## config.mk

```make
export PLATFORM = asap7
export DESIGN_NAME = dma_copy
export DESIGN_NICKNAME = d
export VERILOG_FILES = /design/src/rtl/dma_copy.sv
export SDC_FILE = /design/constraint.sdc
export NUM_CORES = 1
export LEC_CHECK = 0
export ABC_AREA = 1
export BUFFER_PORTS_ARGS = -buffer_cell BUFx2_ASAP7_75t_R
export CORE_UTILIZATION = 60
export CORNER = TC
export CTS_CLUSTER_SIZE = 28
export DETAILED_ROUTE_END_ITERATION = 8
export GPL_TIMING_DRIVEN = 0
export PLACE_DENSITY_LB_ADDON = 0.3
export SYNTH_ARGS = -nofsm -noshare
export SYNTH_HDL_FRONTEND = slang
export SYNTH_SLANG_ARGS = --single-unit
```

## constraint.sdc

```tcl
# times in ps, capacitances in fF
create_clock -name clk -period 753 [get_ports clk]
set_input_delay 75.3 -clock clk [delete_from_list [all_inputs] [get_ports clk]]
set_output_delay 75.3 -clock clk [all_outputs]
set_load 0.5 [all_outputs]
```

## src/rtl/dma_copy.sv

```systemverilog
// Single-channel word-copy DMA: register-programmed SRC/DST/LEN, one read then one write per word.
// Optional build macro DMA_FIXED_SRC_EN adds a fixed-source mode (CTRL bit 5) for FIFO-style sources.
module dma_copy (
    input  logic        clk,
    input  logic        rstn,
    output logic        irq,
    input  logic        dcs,
    input  logic        drd,
    input  logic        dwe,
    input  logic [3:0]  dwst,
    input  logic [31:0] dadrs,
    input  logic [31:0] din,
    output logic [31:0] dout,
    output logic        m_req,
    input  logic        m_gnt,
    output logic [31:0] m_adrs,
    output logic        m_rd,
    output logic        m_we,
    output logic [3:0]  m_wst,
    output logic [31:0] m_wdata,
    input  logic [31:0] m_rdata
);

    localparam logic [2:0] S_IDLE = 3'd0;
    localparam logic [2:0] S_REQ  = 3'd1;
    localparam logic [2:0] S_RD   = 3'd2;
    localparam logic [2:0] S_CAP  = 3'd3;
    localparam logic [2:0] S_WR   = 3'd4;
    localparam logic [2:0] S_DONE = 3'd5;

    logic [2:0]  state;
    logic [31:0] src_reg, dst_reg, len_reg;
    logic [31:0] cur_src, cur_dst, data_buf;
    logic [15:0] count;
    logic        ie, done, busy, fixsrc;
    logic        reg_we, ctrl_we, start;
    logic        rd_phase, wr_phase;
    logic [31:0] stat_word;
    logic        unused_adrs_bits;

    assign reg_we  = dcs & dwe & (dwst != 4'h0);
    assign ctrl_we = reg_we & (dadrs[3:2] == 2'd3);
    // A start is only honoured from IDLE; CTRL writes at other times still update ie/done.
    assign start   = ctrl_we & din[0] & (state == S_IDLE);
    assign unused_adrs_bits = ^{dadrs[31:4], dadrs[1:0]};

`ifdef DMA_FIXED_SRC_EN
    always_ff @(posedge clk or negedge rstn) begin
        if (!rstn) begin
            fixsrc <= 1'b0;
        end else if (ctrl_we) begin
            fixsrc <= din[5];
        end
    end
    assign stat_word = {26'b0, fixsrc, 2'b0, ie, done, busy};
`else
    assign fixsrc    = 1'b0;
    assign stat_word = {29'b0, ie, done, busy};
`endif

    always_ff @(posedge clk or negedge rstn) begin
        if (!rstn) begin
            src_reg <= 32'h0;
            dst_reg <= 32'h0;
            len_reg <= 32'h0;
        end else if (reg_we) begin
            case (dadrs[3:2])
                2'd0:    src_reg <= din;
                2'd1:    dst_reg <= din;
                2'd2:    len_reg <= din;
                default: ;
            endcase
        end
    end

    // done set in DONE takes priority over a same-cycle clear request.
    always_ff @(posedge clk or negedge rstn) begin
        if (!rstn) begin
            ie   <= 1'b0;
            done <= 1'b0;
            busy <= 1'b0;
        end else begin
            if (ctrl_we) begin
                ie <= din[1];
                if (din[3]) done <= 1'b0;
            end
            if (start) busy <= 1'b1;
            if (state == S_DONE) begin
                done <= 1'b1;
                busy <= 1'b0;
            end
        end
    end

    always_ff @(posedge clk or negedge rstn) begin
        if (!rstn) begin
            state    <= S_IDLE;
            cur_src  <= 32'h0;
            cur_dst  <= 32'h0;
            count    <= 16'h0;
            data_buf <= 32'h0;
        end else begin
            case (state)
                S_IDLE: if (start) begin
                    cur_src <= src_reg;
                    cur_dst <= dst_reg;
                    count   <= len_reg[15:0];
                    state   <= (len_reg[15:0] == 16'h0) ? S_DONE : S_REQ;
                end
                S_REQ:  if (m_gnt) state <= S_RD;
                S_RD:   if (m_gnt) state <= S_CAP;
                S_CAP: begin
                    data_buf <= m_rdata;
                    state    <= S_WR;
                end
                S_WR: if (m_gnt) begin
                    cur_src <= fixsrc ? cur_src : cur_src + 32'd4;
                    cur_dst <= cur_dst + 32'd4;
                    count   <= count - 16'd1;
                    state   <= (count != 16'd1) ? S_RD : S_DONE;
                end
                S_DONE:  state <= S_IDLE;
                default: state <= S_IDLE;
            endcase
        end
    end

    always_ff @(posedge clk or negedge rstn) begin
        if (!rstn) begin
            dout <= 32'h0;
        end else if (dcs & drd) begin
            case (dadrs[3:2])
                2'd0:    dout <= src_reg;
                2'd1:    dout <= dst_reg;
                2'd2:    dout <= len_reg;
                default: dout <= stat_word;
            endcase
        end
    end

    // Bus strobes are decoded from state so an asynchronous reset drops them at once.
    assign rd_phase = (state == S_RD) & m_gnt;
    assign wr_phase = (state == S_WR) & m_gnt;

    always_comb begin
        m_req   = (state == S_REQ) | (state == S_RD) | (state == S_CAP) | (state == S_WR);
        m_rd    = rd_phase;
        m_we    = wr_phase;
        m_wst   = wr_phase ? 4'hF : 4'h0;
        m_adrs  = 32'h0;
        m_wdata = 32'h0;
        if (rd_phase) m_adrs = cur_src;
        if (wr_phase) begin
            m_adrs  = cur_dst;
            m_wdata = data_buf;
        end
    end

    assign irq = done & ie;

endmodule

```

# Yosys cells after proc, flatten, opt, wreduce, memory -nomap -nowiden

Cells that the tools add are included.

Word-level logic and storage cells: 80
Register bits after elaboration: 246

Multiplexer cells: 26
Bitwise gates (word level): 12
Add/sub/neg operators: 3
Reduce and logical (&&, ||, !) cells: 14
Equality and inequality tests: 13

Operators with widths:

| cell                    | count |
|---|---|
| $mux W32                | 7 |
| $pmux W32 S2            | 2 |
| $pmux W32 S3            | 1 |
| $add A32 B3 Y32 const B | 2 |
| $mux W16                | 2 |
| $pmux W16 S2            | 1 |
| $mux W3                 | 6 |
| $logic_not A16 Y1       | 1 |
| $ne A16 B1 Y1 const B   | 1 |
| $sub A16 B1 Y16 const B | 1 |
| $pmux W3 S5             | 1 |
| $and A1 B1 Y1           | 9 |
| $ne A2 B2 Y1 const B    | 4 |
| $reduce_and A2 Y1       | 4 |
| $reduce_bool A2 Y1      | 4 |
| $eq A3 B2 Y1 const B    | 2 |
| $eq A3 B3 Y1 const B    | 2 |
| $mux W1                 | 5 |
| $eq A2 B2 Y1 const B    | 2 |
| $mux W4                 | 1 |
| $reduce_and A4 Y1       | 1 |
| $reduce_bool A4 Y1      | 1 |
| $eq A3 B1 Y1 const B    | 1 |
| $logic_not A3 Y1        | 1 |
| 4 further kinds         | 6 |

# Longest topological paths before layout

Gate-level depths: netlist of the first run.

Depth after elaboration: 7
Gate-level depth with buffers: 9
Mapped depth without buffers: 8

# Worst setup path after synthesis of the first run

Ideal clock, no wire load.

Path kind: reg-to-output
Start: reg state[0]
End: out m_req
Data required time: 677.7 ps
Data arrival time: 280.1 ps
Slack: 397.6 ps
Path buffers: 2
Cell stages (with the launch flop): 7
Cell sequence: DFFASRHQNx1 -> AND2x4 -> NAND2x2 -> INVx1 -> BUFx2 -> BUFx2 -> OR3x1

Longest elaborated chain between the ends: 4
Elaborated cells between the ends (all ways): 7

Ends and longest elaborated chain:

| item                                         | RTL line | source |
|---|---|---|
| start: declaration                           | 31       | `logic [2:0] state;` |
| start signal: assignment                     | 108      | `state <= (len_reg[15:0] == 16'h0) ? S_DONE : S_REQ;` |
| start signal: assignment                     | 120      | `state <= (count != 16'd1) ? S_RD : S_DONE;` |
| $eq A3 B1 Y1 or $eq A3 B2 Y1 (tied branches) | 146      | `m_req = (state == S_REQ) \| (state == S_RD) \| (state == S_CAP) \| (state == S_WR);` |
| $or A1 B1 Y1 (2 in series)                   | 146      |  |
| $or A1 B1 Y1 *                               | 146      |  |
| end: declaration                             | 14       | `output logic m_req,` |

Mark *: on every way between the ends. The rest lies on a longest branch, timed or not.

# Final worst setup path of the first run

Same ends and word-level chain as after synthesis.

==> impl_metrics.json, run 1 <==
{
  "powerDensity_mw_per_mm2": 6620,
  "maxSlewViolCount": 0,
  "vdd_drop_max_mv": 2.654,
  "cp_top_family": "buffers and inverters",
  "die_x_um": 21.04,
  "n_fill_cell": 1824,
  "fp-row-count": 70,
  "cp-end-kind": "output port",
  "ant_nets": 0,
  "port_buffers": 177,
  "clock_latency_ps": 108,
  "path_buf_inv": 4,
  "numCtsBuffers": 30,
  "worstSetupPathType": "register to output port",
  "layout-drive-gt1-share_pct": 25.16,
  "critPathRequiredTime_ps": 678,
  "dp.cells": 2171,
  "slew_headroom_pct": 19.63,
  "synth.distinct_cells": 30,
  "grt_usage_pct": 15.58,
  "grt_setup_unrepaired": "no",
  "drtIter0Drc": 459,
  "n_antenna_cell": 0,
  "fmax_ghz": 1.876,
  "tns_ps": 0,
  "route.detailed.drc": 0,
  "initial_core_util_pct": 60.57,
  "p_leak_nw": 175.2,
  "dpl_cell_area_um2": 246.3,
  "clock_sinks": 246,
  "slowest_stage": "DFFASRHQNx1",
  "hold_class": "input pin to register",
  "ys_ff_latch": 246,
  "grt_pass1_wl_mm": 8.607,
  "syn_to_final_growth_pct": 20.41,
  "place_hpwl_mm": 4.275,
  "outcome": "completed",
  "wl_mm": 5.769,
  "htree_levels": 1,
  "design_area_um2": 262.0,
  "final_cell_count_no_fill": 2322,
  "synth_ff_type": "DFFASRHQNx1",
  "synthCells": 1607,
  "cts_tree": "done",
  "cp_cell_sequence": "AND2x4 -> NAND2x2 -> INVx1 -> BUFx2 -> BUFx2 -> OR3x1 -> BUFx2",
  "wl_per_cell_um": 2.484,
  "die_area_um2": 442.8,
  "cp_common_cell": "BUFx2",
  "cts-root-buf": "BUFx4",
  "pin_count": 210,
  "async_flop_share_pct": 100.0,
  "clkTransAtPathRegs_ps": 16,
  "vias": 17530,
  "cp-start-kind": "register",
  "critical_path_arrival_ps": 458,
  "path_max_fanout": 10,
  "cts_setup_buffers": 0,
  "max_stage_delay_ps": 84,
  "clockBufferDepth": 3,
  "hold_viol_final": 0,
  "grt-ovfl-total": 0,
  "core_area_um2": 359.3,
  "fp.dieH_um": 21.04,
  "synth-seq-area-share_pct": 42.86,
  "finalSetupViolations": 0,
  "avgSynthCellArea_um2": 0.1354,
  "fin_crit_ps": 532.9,
  "synth_area_um2": 217.6,
  "gp_congestion": 0.6456,
  "drt_pass1_iterations": 4,
  "vias_per_cell": 7.550,
  "min_period_over_period_pct": 70.78,
  "grt_pass1_vias": 15650,
  "fin_skew_ps": 9.829,
  "worstMarginPinSlew_ps": 257.2,
  "maxCapViolations": 0,
  "nets": 2264,
  "grt_max_degree": 101,
  "yosysWarnings": 1
}
## layout by cell type (no fill, tap or decap), types with 2 or more instances in the layout
cell and n:
AND4x1 7, AND3x1 14, AOI22x1 21, AOI21x1 60
OR3x1 6, OA211x2 3, INVx3 6, OR2x2 5
INVx1 173, OA21x2 27, NOR2x1 324, OR4x1 2
NAND2x1 143, BUFx4 3, BUFx3 12, AO32x1 32
DFFASRHQNx1 246, BUFx2 357, OA22x2 29, OAI21x1 96
TIEHIx1 246, AO21x1 203, BUFx24 2, OAI22x1 27
NOR3x1 16, BUFx10 5, BUFx8 40, AND2x2 43
NAND3x1 16, XOR2x2 13
## per-stage QoR
stage	utilization [%]	setup WS [ps]	total power, mW	hold slack (ps)
floorplan	-	397.6	1.224	54.14
global placement	68.28	216.0	1.343	58.16
detailed placement	68.55	339.5	1.354	58.42
CTS	72.36	225.6	1.718	2.834
global route	72.93	202.4	1.781	0.5242
finish	72.93	220.1	1.735	7.377
## worst min-delay path, stage by stage
cell and delay (ps):
BUFx2 15, BUFx2 17, AO21x1 21
## power breakdown
part	leakage, nW	internal, mW	switching (mW)
Clock	11.9	0.215	0.148
Combinational	120	0.290	0.378
Sequential	42.9	0.542	0.161
## cells in the mapped netlist (12+ instances only)
| cell | count | area [µm²] |
|---|---|---|
| DFFASRHQNx1 | 246 | 93.25 |
| AOI22x1 | 21 | 3.062 |
| OA21x2 | 27 | 2.756 |
| AO32x1 | 32 | 3.732 |
| XOR2x2 | 13 | 2.085 |
| OAI22x1 | 27 | 3.937 |
| AND3x1 | 14 | 1.225 |
| NAND2x1 | 143 | 12.51 |
| NOR2x1 | 324 | 28.34 |
| AO21x1 | 203 | 17.76 |
| AOI21x1 | 60 | 6.998 |
| OA22x2 | 29 | 4.228 |
| AND2x2 | 43 | 3.762 |
| NAND3x1 | 16 | 2.566 |
| NOR3x1 | 16 | 2.566 |
| OAI21x1 | 96 | 11.20 |
| INVx1 | 173 | 7.567 |
| BUFx2 | 83 | 6.051 |
| BUFx3 | 12 | 1.050 |
## what timing repair did
action | in CTS | in global routing
hold buffers | 67 | 28
gates resized for setup | 0 | 0
endpoints found under the hold margin | 181 | 37
## routing by layer
metal  vias up  track usage [%]  wire [µm]
M7           -                0          0
M6           0                0          0
M5           0            2.905        167
M4         209            4.688       1008
M3        1759            31.32       2806
M2        9419            37.65       1786
M1        6143                -          -
## final timing paths
check                      slack (ps)  cells past startpoint            to   startpoint
min                                 7                      3  data_buf[26]  m_rdata[26]
max                               220                      7         m_req     state[0]
max reg2reg                       364                      9    cur_dst[6]     state[0]
min in group asynchronous          20                      4    cur_dst[2]         rstn
max in group asynchronous         611                      5      dout[30]         rstn
min reg2reg                        58                      1       dout[1]      dout[1]
## layout make-up
type / count / area, µm² / share of cell area (%)
multi-input combinational: 1091 / 109.6 / 41.82
sequential: 246 / 93.25 / 35.59
timing repair buffer: 274 / 20.81 / 7.941
tie: 246 / 10.76 / 4.107
clock buffer: 50 / 8.369 / 3.194
inverter: 174 / 7.625 / 2.910
buffer: 95 / 7.100 / 2.710
tap: 140 / 4.082 / 1.558
clock inverter: 6 / 0.4374 / 0.1669
## logic make-up after synthesis
group                     after synthesis  synth area share [%]
buffers and inverters                 269                 6.768
and+or+nand+nor                       579                 24.49
xor gates and xnor gates               13                0.9582
DFF                                   246                 42.86
AOI/OAI and AO/OA                     499                 24.91
other                                   1               0.02010
Note: power is estimated with default switching activity, not from simulation.
==> inputs of run 2 (changes only) <==
- CORE_UTILIZATION: 60 -> 54
- clock period: 753 -> 450 ps (I/O delays scaled with it)
==> run 2 against run 1 <==
Compared with the run above:
- sequential power is 66% higher
- largest power group is now combinational logic
- first-iteration DRC count grew 5.7%
- sequential share of layout area shrank 1.5 points
- clock-buffer cell count grew 9
- cell count is 6.5% higher
==> impl_metrics.json, run 2 (synthesis gave the netlist of run 1 again) <==
{
  "layout_commonest_cell": "BUFx2",
  "grt_use_m4_pct": 3.907,
  "die_x_um": 22.07,
  "fmax_ghz": 2.341,
  "gp_congestion": 0.6273,
  "fp.dieH_um": 22.07,
  "ant_nets": 0,
  "reg2reg_to": "cur_dst[26]",
  "min_from": "m_gnt",
  "maxSlewViolCount": 0,
  "worstSetupPathType": "register to output port",
  "layout-drive-gt1-share_pct": 29.76,
  "htree_levels": 2,
  "grt_use_m2_pct": 35.83,
  "core_area_um2": 400.3,
  "cp-start-kind": "register",
  "final_cell_count_no_fill": 2473,
  "hold_ws_ps": 8.695,
  "clockBufferDepth": 3,
  "clkTransAtPathRegs_ps": 16,
  "wl_per_cell_um": 2.451,
  "p_leak_nw": 187.3,
  "path_buf_inv": 3,
  "drtIter0Drc": 485,
  "fp-row-count": 74,
  "fin_crit_ps": 427.2,
  "grt.busiest_layer": "M2",
  "cts_tree": "done",
  "cp-end-kind": "output port",
  "vias": 18300,
  "wl_mm": 6.062,
  "die_area_um2": 487.2,
  "r2r_start": "state[1]",
  "critPathRequiredTime_ps": 405,
  "clock_sinks": 246,
  "maxCapViolations": 0,
  "dp.cells": 2179,
  "fin_skew_ps": 7.625,
  "cp_top_family": "buffers and inverters",
  "syn_to_final_growth_pct": 25.78,
  "min_period_over_period_pct": 94.94,
  "place_hpwl_mm": 4.407,
  "r2r_setup_slack_ps": 92,
  "grt_pass1_wl_mm": 9.011,
  "hold_viol_final": 0,
  "max_stage_delay_ps": 69,
  "slowest_stage": "DFFASRHQNx1",
  "cts-root-buf": "BUFx4",
  "grt_util_m3_pct": 29.40,
  "whs_path_depth": 4,
  "outcome": "completed",
  "finalSetupViolations": 0,
  "route.detailed.drc": 0,
  "pin_count": 210,
  "path_max_fanout": 19,
  "design_area_um2": 273.7,
  "cp_cell_sequence": "AND2x4 -> NAND2x2 -> INVx1 -> BUFx3 -> OR3x1 -> BUFx2",
  "critical_path_arrival_ps": 382,
  "hold_class": "input pin to register",
  "grt_usage_pct": 14.81,
  "slew_headroom_pct": 37.68,
  "dpl_cell_area_um2": 246.5,
  "worstRegToRegCells": 9,
  "numCtsBuffers": 34,
  "grt_setup_unrepaired": "no",
  "n_antenna_cell": 0,
  "grt_max_degree": 100,
  "worstMarginPinSlew_ps": 199.4,
  "powerDensity_mw_per_mm2": 11100,
  "drt_pass1_iterations": 4,
  "initial_core_util_pct": 54.36,
  "grt_pass1_vias": 16400,
  "clock_latency_ps": 103,
  "final_cell_mix": "BUFx2 (486), NOR2x1 (324), DFFASRHQNx1 (246), TIEHIx1 (246), AO21x1 (203)",
  "vias_per_cell": 7.399,
  "port_buffers": 177,
  "vdd_drop_max_mv": 3.514,
  "grt-ovfl-total": 0,
  "nets": 2405,
  "whs_endpoint": "state[0]"
}
[run 2: changes by cell type in the layout (fill, tap and decap cells not counted), sizes merged]
| cell | delta |
|---|---|
| CKINVDC | +1 |
| BUF | +146 |
| INV | -4 |
[run 2: where the power goes]
group	total [mW]	leakage, nW	internal (mW)	switching [mW]
sequential	1.17	42.9	0.908	0.267
clock	0.662	13.2	0.403	0.259
combinational	1.20	131	0.547	0.654
[run 2: final cells by class]
class | count | area, µm²
inverter | 174 | 7.625
timing repair buffer | 412 | 31.06
fill | 2091 | 126.6
clock buffer | 59 | 9.492
clock inverter | 3 | 0.5395
buffer | 94 | 7.086
multi-input combinational | 1091 | 109.6
sequential | 246 | 93.25
tap | 148 | 4.316
tie | 246 | 10.76
[run 2: worst max-delay path by stage]
stage	start	end	slack (ps)	cells after the start
final	state[1]	m_req	23	6
after global routing	state[1]	m_wdata[25]	5	7
after detailed placement	state[0]	m_req	66	7
after global placement	rstn	data_buf[25]	-53	1
after floorplan	state[0]	m_req	125	6
after CTS	state[2]	m_wdata[17]	0.2	7
[run 2: repair_timing]
item                                    CTS  global route
hold endpoints to repair                206            27
pin swaps                                 0             1
setup buffers                             1             5
hold buffers                            217            10
endpoints found under the setup margin   31            32
[run 2: through the flow]
step           setup slack, ps  utilization, %  power (mW)  setup TNS [ps]
2_1_floorplan            124.9               -       2.048               0
3_3_place_gp            -52.87           61.34       2.251           -9157
3_5_place_dp             65.71           61.58       2.267               0
4_1_cts                 0.1545           68.08       3.008               0
5_1_grt                  4.579           68.38       3.129               0
6_report                 22.76           68.38       3.038               0
[run 2: per-layer routing]
metal  vias up  wire [µm]
M1        6427          -
M2        9835       1957
M3        1802       2894
M4         226        973
M5           8        234
M6           0          3
M7           -          0
[run 2: worst register-to-register path: cells and delay by family, from the launching register on]
family                 cells  stage delay, ps
AND/OR/NAND/NOR            4             121
AO/OA/AOI/OAI              2              29
buffers and inverters      3             116
flip-flops                 1              69
==> inputs of run 3 (changes only) <==
- CORE_ASPECT_RATIO: not set -> 0.8
- CTS_CLUSTER_DIAMETER: not set -> 10
- SLEW_MARGIN: not set -> 20
==> run 3 against run 2 <==
Compared with the run above:
- core utilization is 3.0 points lower
- critical path type unchanged
- die area is 0.10% higher
- global-route usage is 0.37 points lower
- highest routed layer is now M5
- largest power group is now sequential cells
- fmax is 0.83% higher
- routed wire length is 2.3% lower
- first-iteration DRC count is 5.2% lower
- clock skew is 1.1 ps higher
- cell area is 4.5% lower
==> impl_metrics.json, run 3 (synthesis gave the netlist of run 1 again) <==
{
  "outcome": "completed",
  "vias_per_cell": 7.630,
  "final_cell_mix": "BUFx2 (382), NOR2x1 (324), DFFASRHQNx1 (246), TIEHIx1 (246), AO21x1 (203)",
  "wl_per_cell_um": 2.562,
  "final_core_util_pct": 65.42,
  "dpl_cell_area_um2": 246.5,
  "p_leak_nw": 174.7,
  "max_stage_delay_ps": 74,
  "maxSlewViolCount": 0,
  "gp_congestion": 0.6330,
  "clock_sinks": 246,
  "syn_to_final_growth_pct": 20.06,
  "htree_levels": 1,
  "die_area_um2": 487.7,
  "cp-start-kind": "register",
  "worstMarginPinSlew_ps": 208.8,
  "clock_latency_ps": 86,
  "dp.cells": 2164,
  "hold_class": "input pin to register",
  "path_buf_inv": 4,
  "min_period_over_period_pct": 94.16,
  "grt_usage_pct": 14.45,
  "grt_setup_unrepaired": "no",
  "cp_cell_sequence": "INVx1 -> NAND2x2 -> NOR2x2 -> INVx2 -> BUFx2 -> NOR2x1 -> BUFx2",
  "clkTransAtPathRegs_ps": 22,
  "fp.dieH_um": 19.95,
  "fmax_ghz": 2.360,
  "cp_top_family": "buffers and inverters",
  "fp-row-count": 66,
  "grt_pass1_wl_mm": 8.868,
  "vias": 17640,
  "maxCapViolations": 0,
  "clockBufferDepth": 3,
  "place_hpwl_mm": 4.491,
  "dr_wl_m3_mm": 2.726,
  "hold_ws_ps": 2.033,
  "r2r_setup_slack_ps": 88,
  "wl_mm": 5.924,
  "port_buffers": 177,
  "fin_skew_ps": 8.706,
  "drtIter0Drc": 460,
  "slew_headroom_pct": 34.74,
  "route.detailed.drc": 0,
  "slowest_stage": "DFFASRHQNx1",
  "layout-drive-gt1-share_pct": 25.09,
  "core_area_um2": 399.3,
  "powerDensity_mw_per_mm2": 10610,
  "tns_ps": 0,
  "ant_nets": 0,
  "critPathRequiredTime_ps": 405,
  "die_x_um": 24.44,
  "layout_commonest_cell": "BUFx2",
  "numCtsBuffers": 14,
  "grt-ovfl-total": 0,
  "cp-end-kind": "output port",
  "path_max_fanout": 10,
  "n_antenna_cell": 0,
  "final_cell_count_no_fill": 2312,
  "initial_core_util_pct": 54.49,
  "fin_crit_ps": 423.7,
  "cts-root-buf": "BUFx8",
  "drt_pass1_iterations": 4,
  "cts_tree": "done",
  "pin_count": 210,
  "finalSetupViolations": 0,
  "grt_max_degree": 84,
  "nets": 2281,
  "m4RoutedLength_mm": 1.002,
  "cp_common_cell": "BUFx2",
  "critical_path_arrival_ps": 379,
  "wl_m2_mm": 2.018,
  "vdd_drop_max_mv": 4.658,
  "hold_viol_final": 0,
  "grt_pass1_vias": 15580,
  "design_area_um2": 261.2,
  "worstSetupPathType": "register to output port"
}
==> run 3: cell types whose count changed in the layout (fill, tap and decap cells not counted), sizes merged <==
cell,delta
BUF,-148
INV,+3
==> run 3: routing by layer <==
layer | vias to the layer above | part of all wire, % | track usage (%)
M7 | - | 0 | 0
M6 | 0 | 0 | 0
M5 | 0 | 3.0 | 2.593
M4 | 201 | 17 | 4.120
M3 | 1714 | 46 | 27.16
M2 | 9568 | 34 | 37.55
M1 | 6158 | - | -
==> run 3: tightest hold or removal path, cell delays in order <==
cell	delay, ps
BUFx2	15
BUFx2	22
AO21x1	22
==> run 3: worst paths after layout <==
check,cells after the start,endpoint,from
hold / removal,3,dst_reg[11],din[11]
max in group asynchronous,4,dst_reg[12],rstn
setup reg to reg,9,cur_dst[6],state[2]
setup / recovery,7,m_wdata[8],state[2]
min in group asynchronous,4,cur_src[23],rstn
hold reg to reg,1,dout[2],dout[2]
==> run 3: stage by stage <==
stage               setup WS (ps)  power (mW)
global route                13.60       2.851
global placement           -65.20       2.253
floorplan                   124.9       2.048
finish                      26.29       2.771
CTS                         15.31       2.750
detailed placement          68.17       2.272
==> run 3: cell type report <==
type                    instances  area, µm²
fillers                      2126      138.1
multi-input cells            1091      109.6
flip-flops and latches        246      93.25
repair buffers                308      23.69
tie cells                     246      10.76
inverters                     174      7.625
plain buffers                  94      7.042
clock buffers                  15      4.374
well taps                     132      3.849
clock inverters                 6      1.079
==> run 3: report_power, final <==
part / switching [mW] / internal (mW)
Sequential: 0.269 / 0.904
Clock: 0.247 / 0.220
Combinational: 0.636 / 0.493
==> run 3: repair_timing <==
| action | 4_1_cts | 5_1_grt |
|---|---|---|
| resized for setup | 0 | 1 |
| hold buffers | 118 | 7 |
| hold endpoints to repair | 172 | 10 |
| setup buffers | 1 | 2 |
| endpoints found under the setup margin | 1 | 2 |
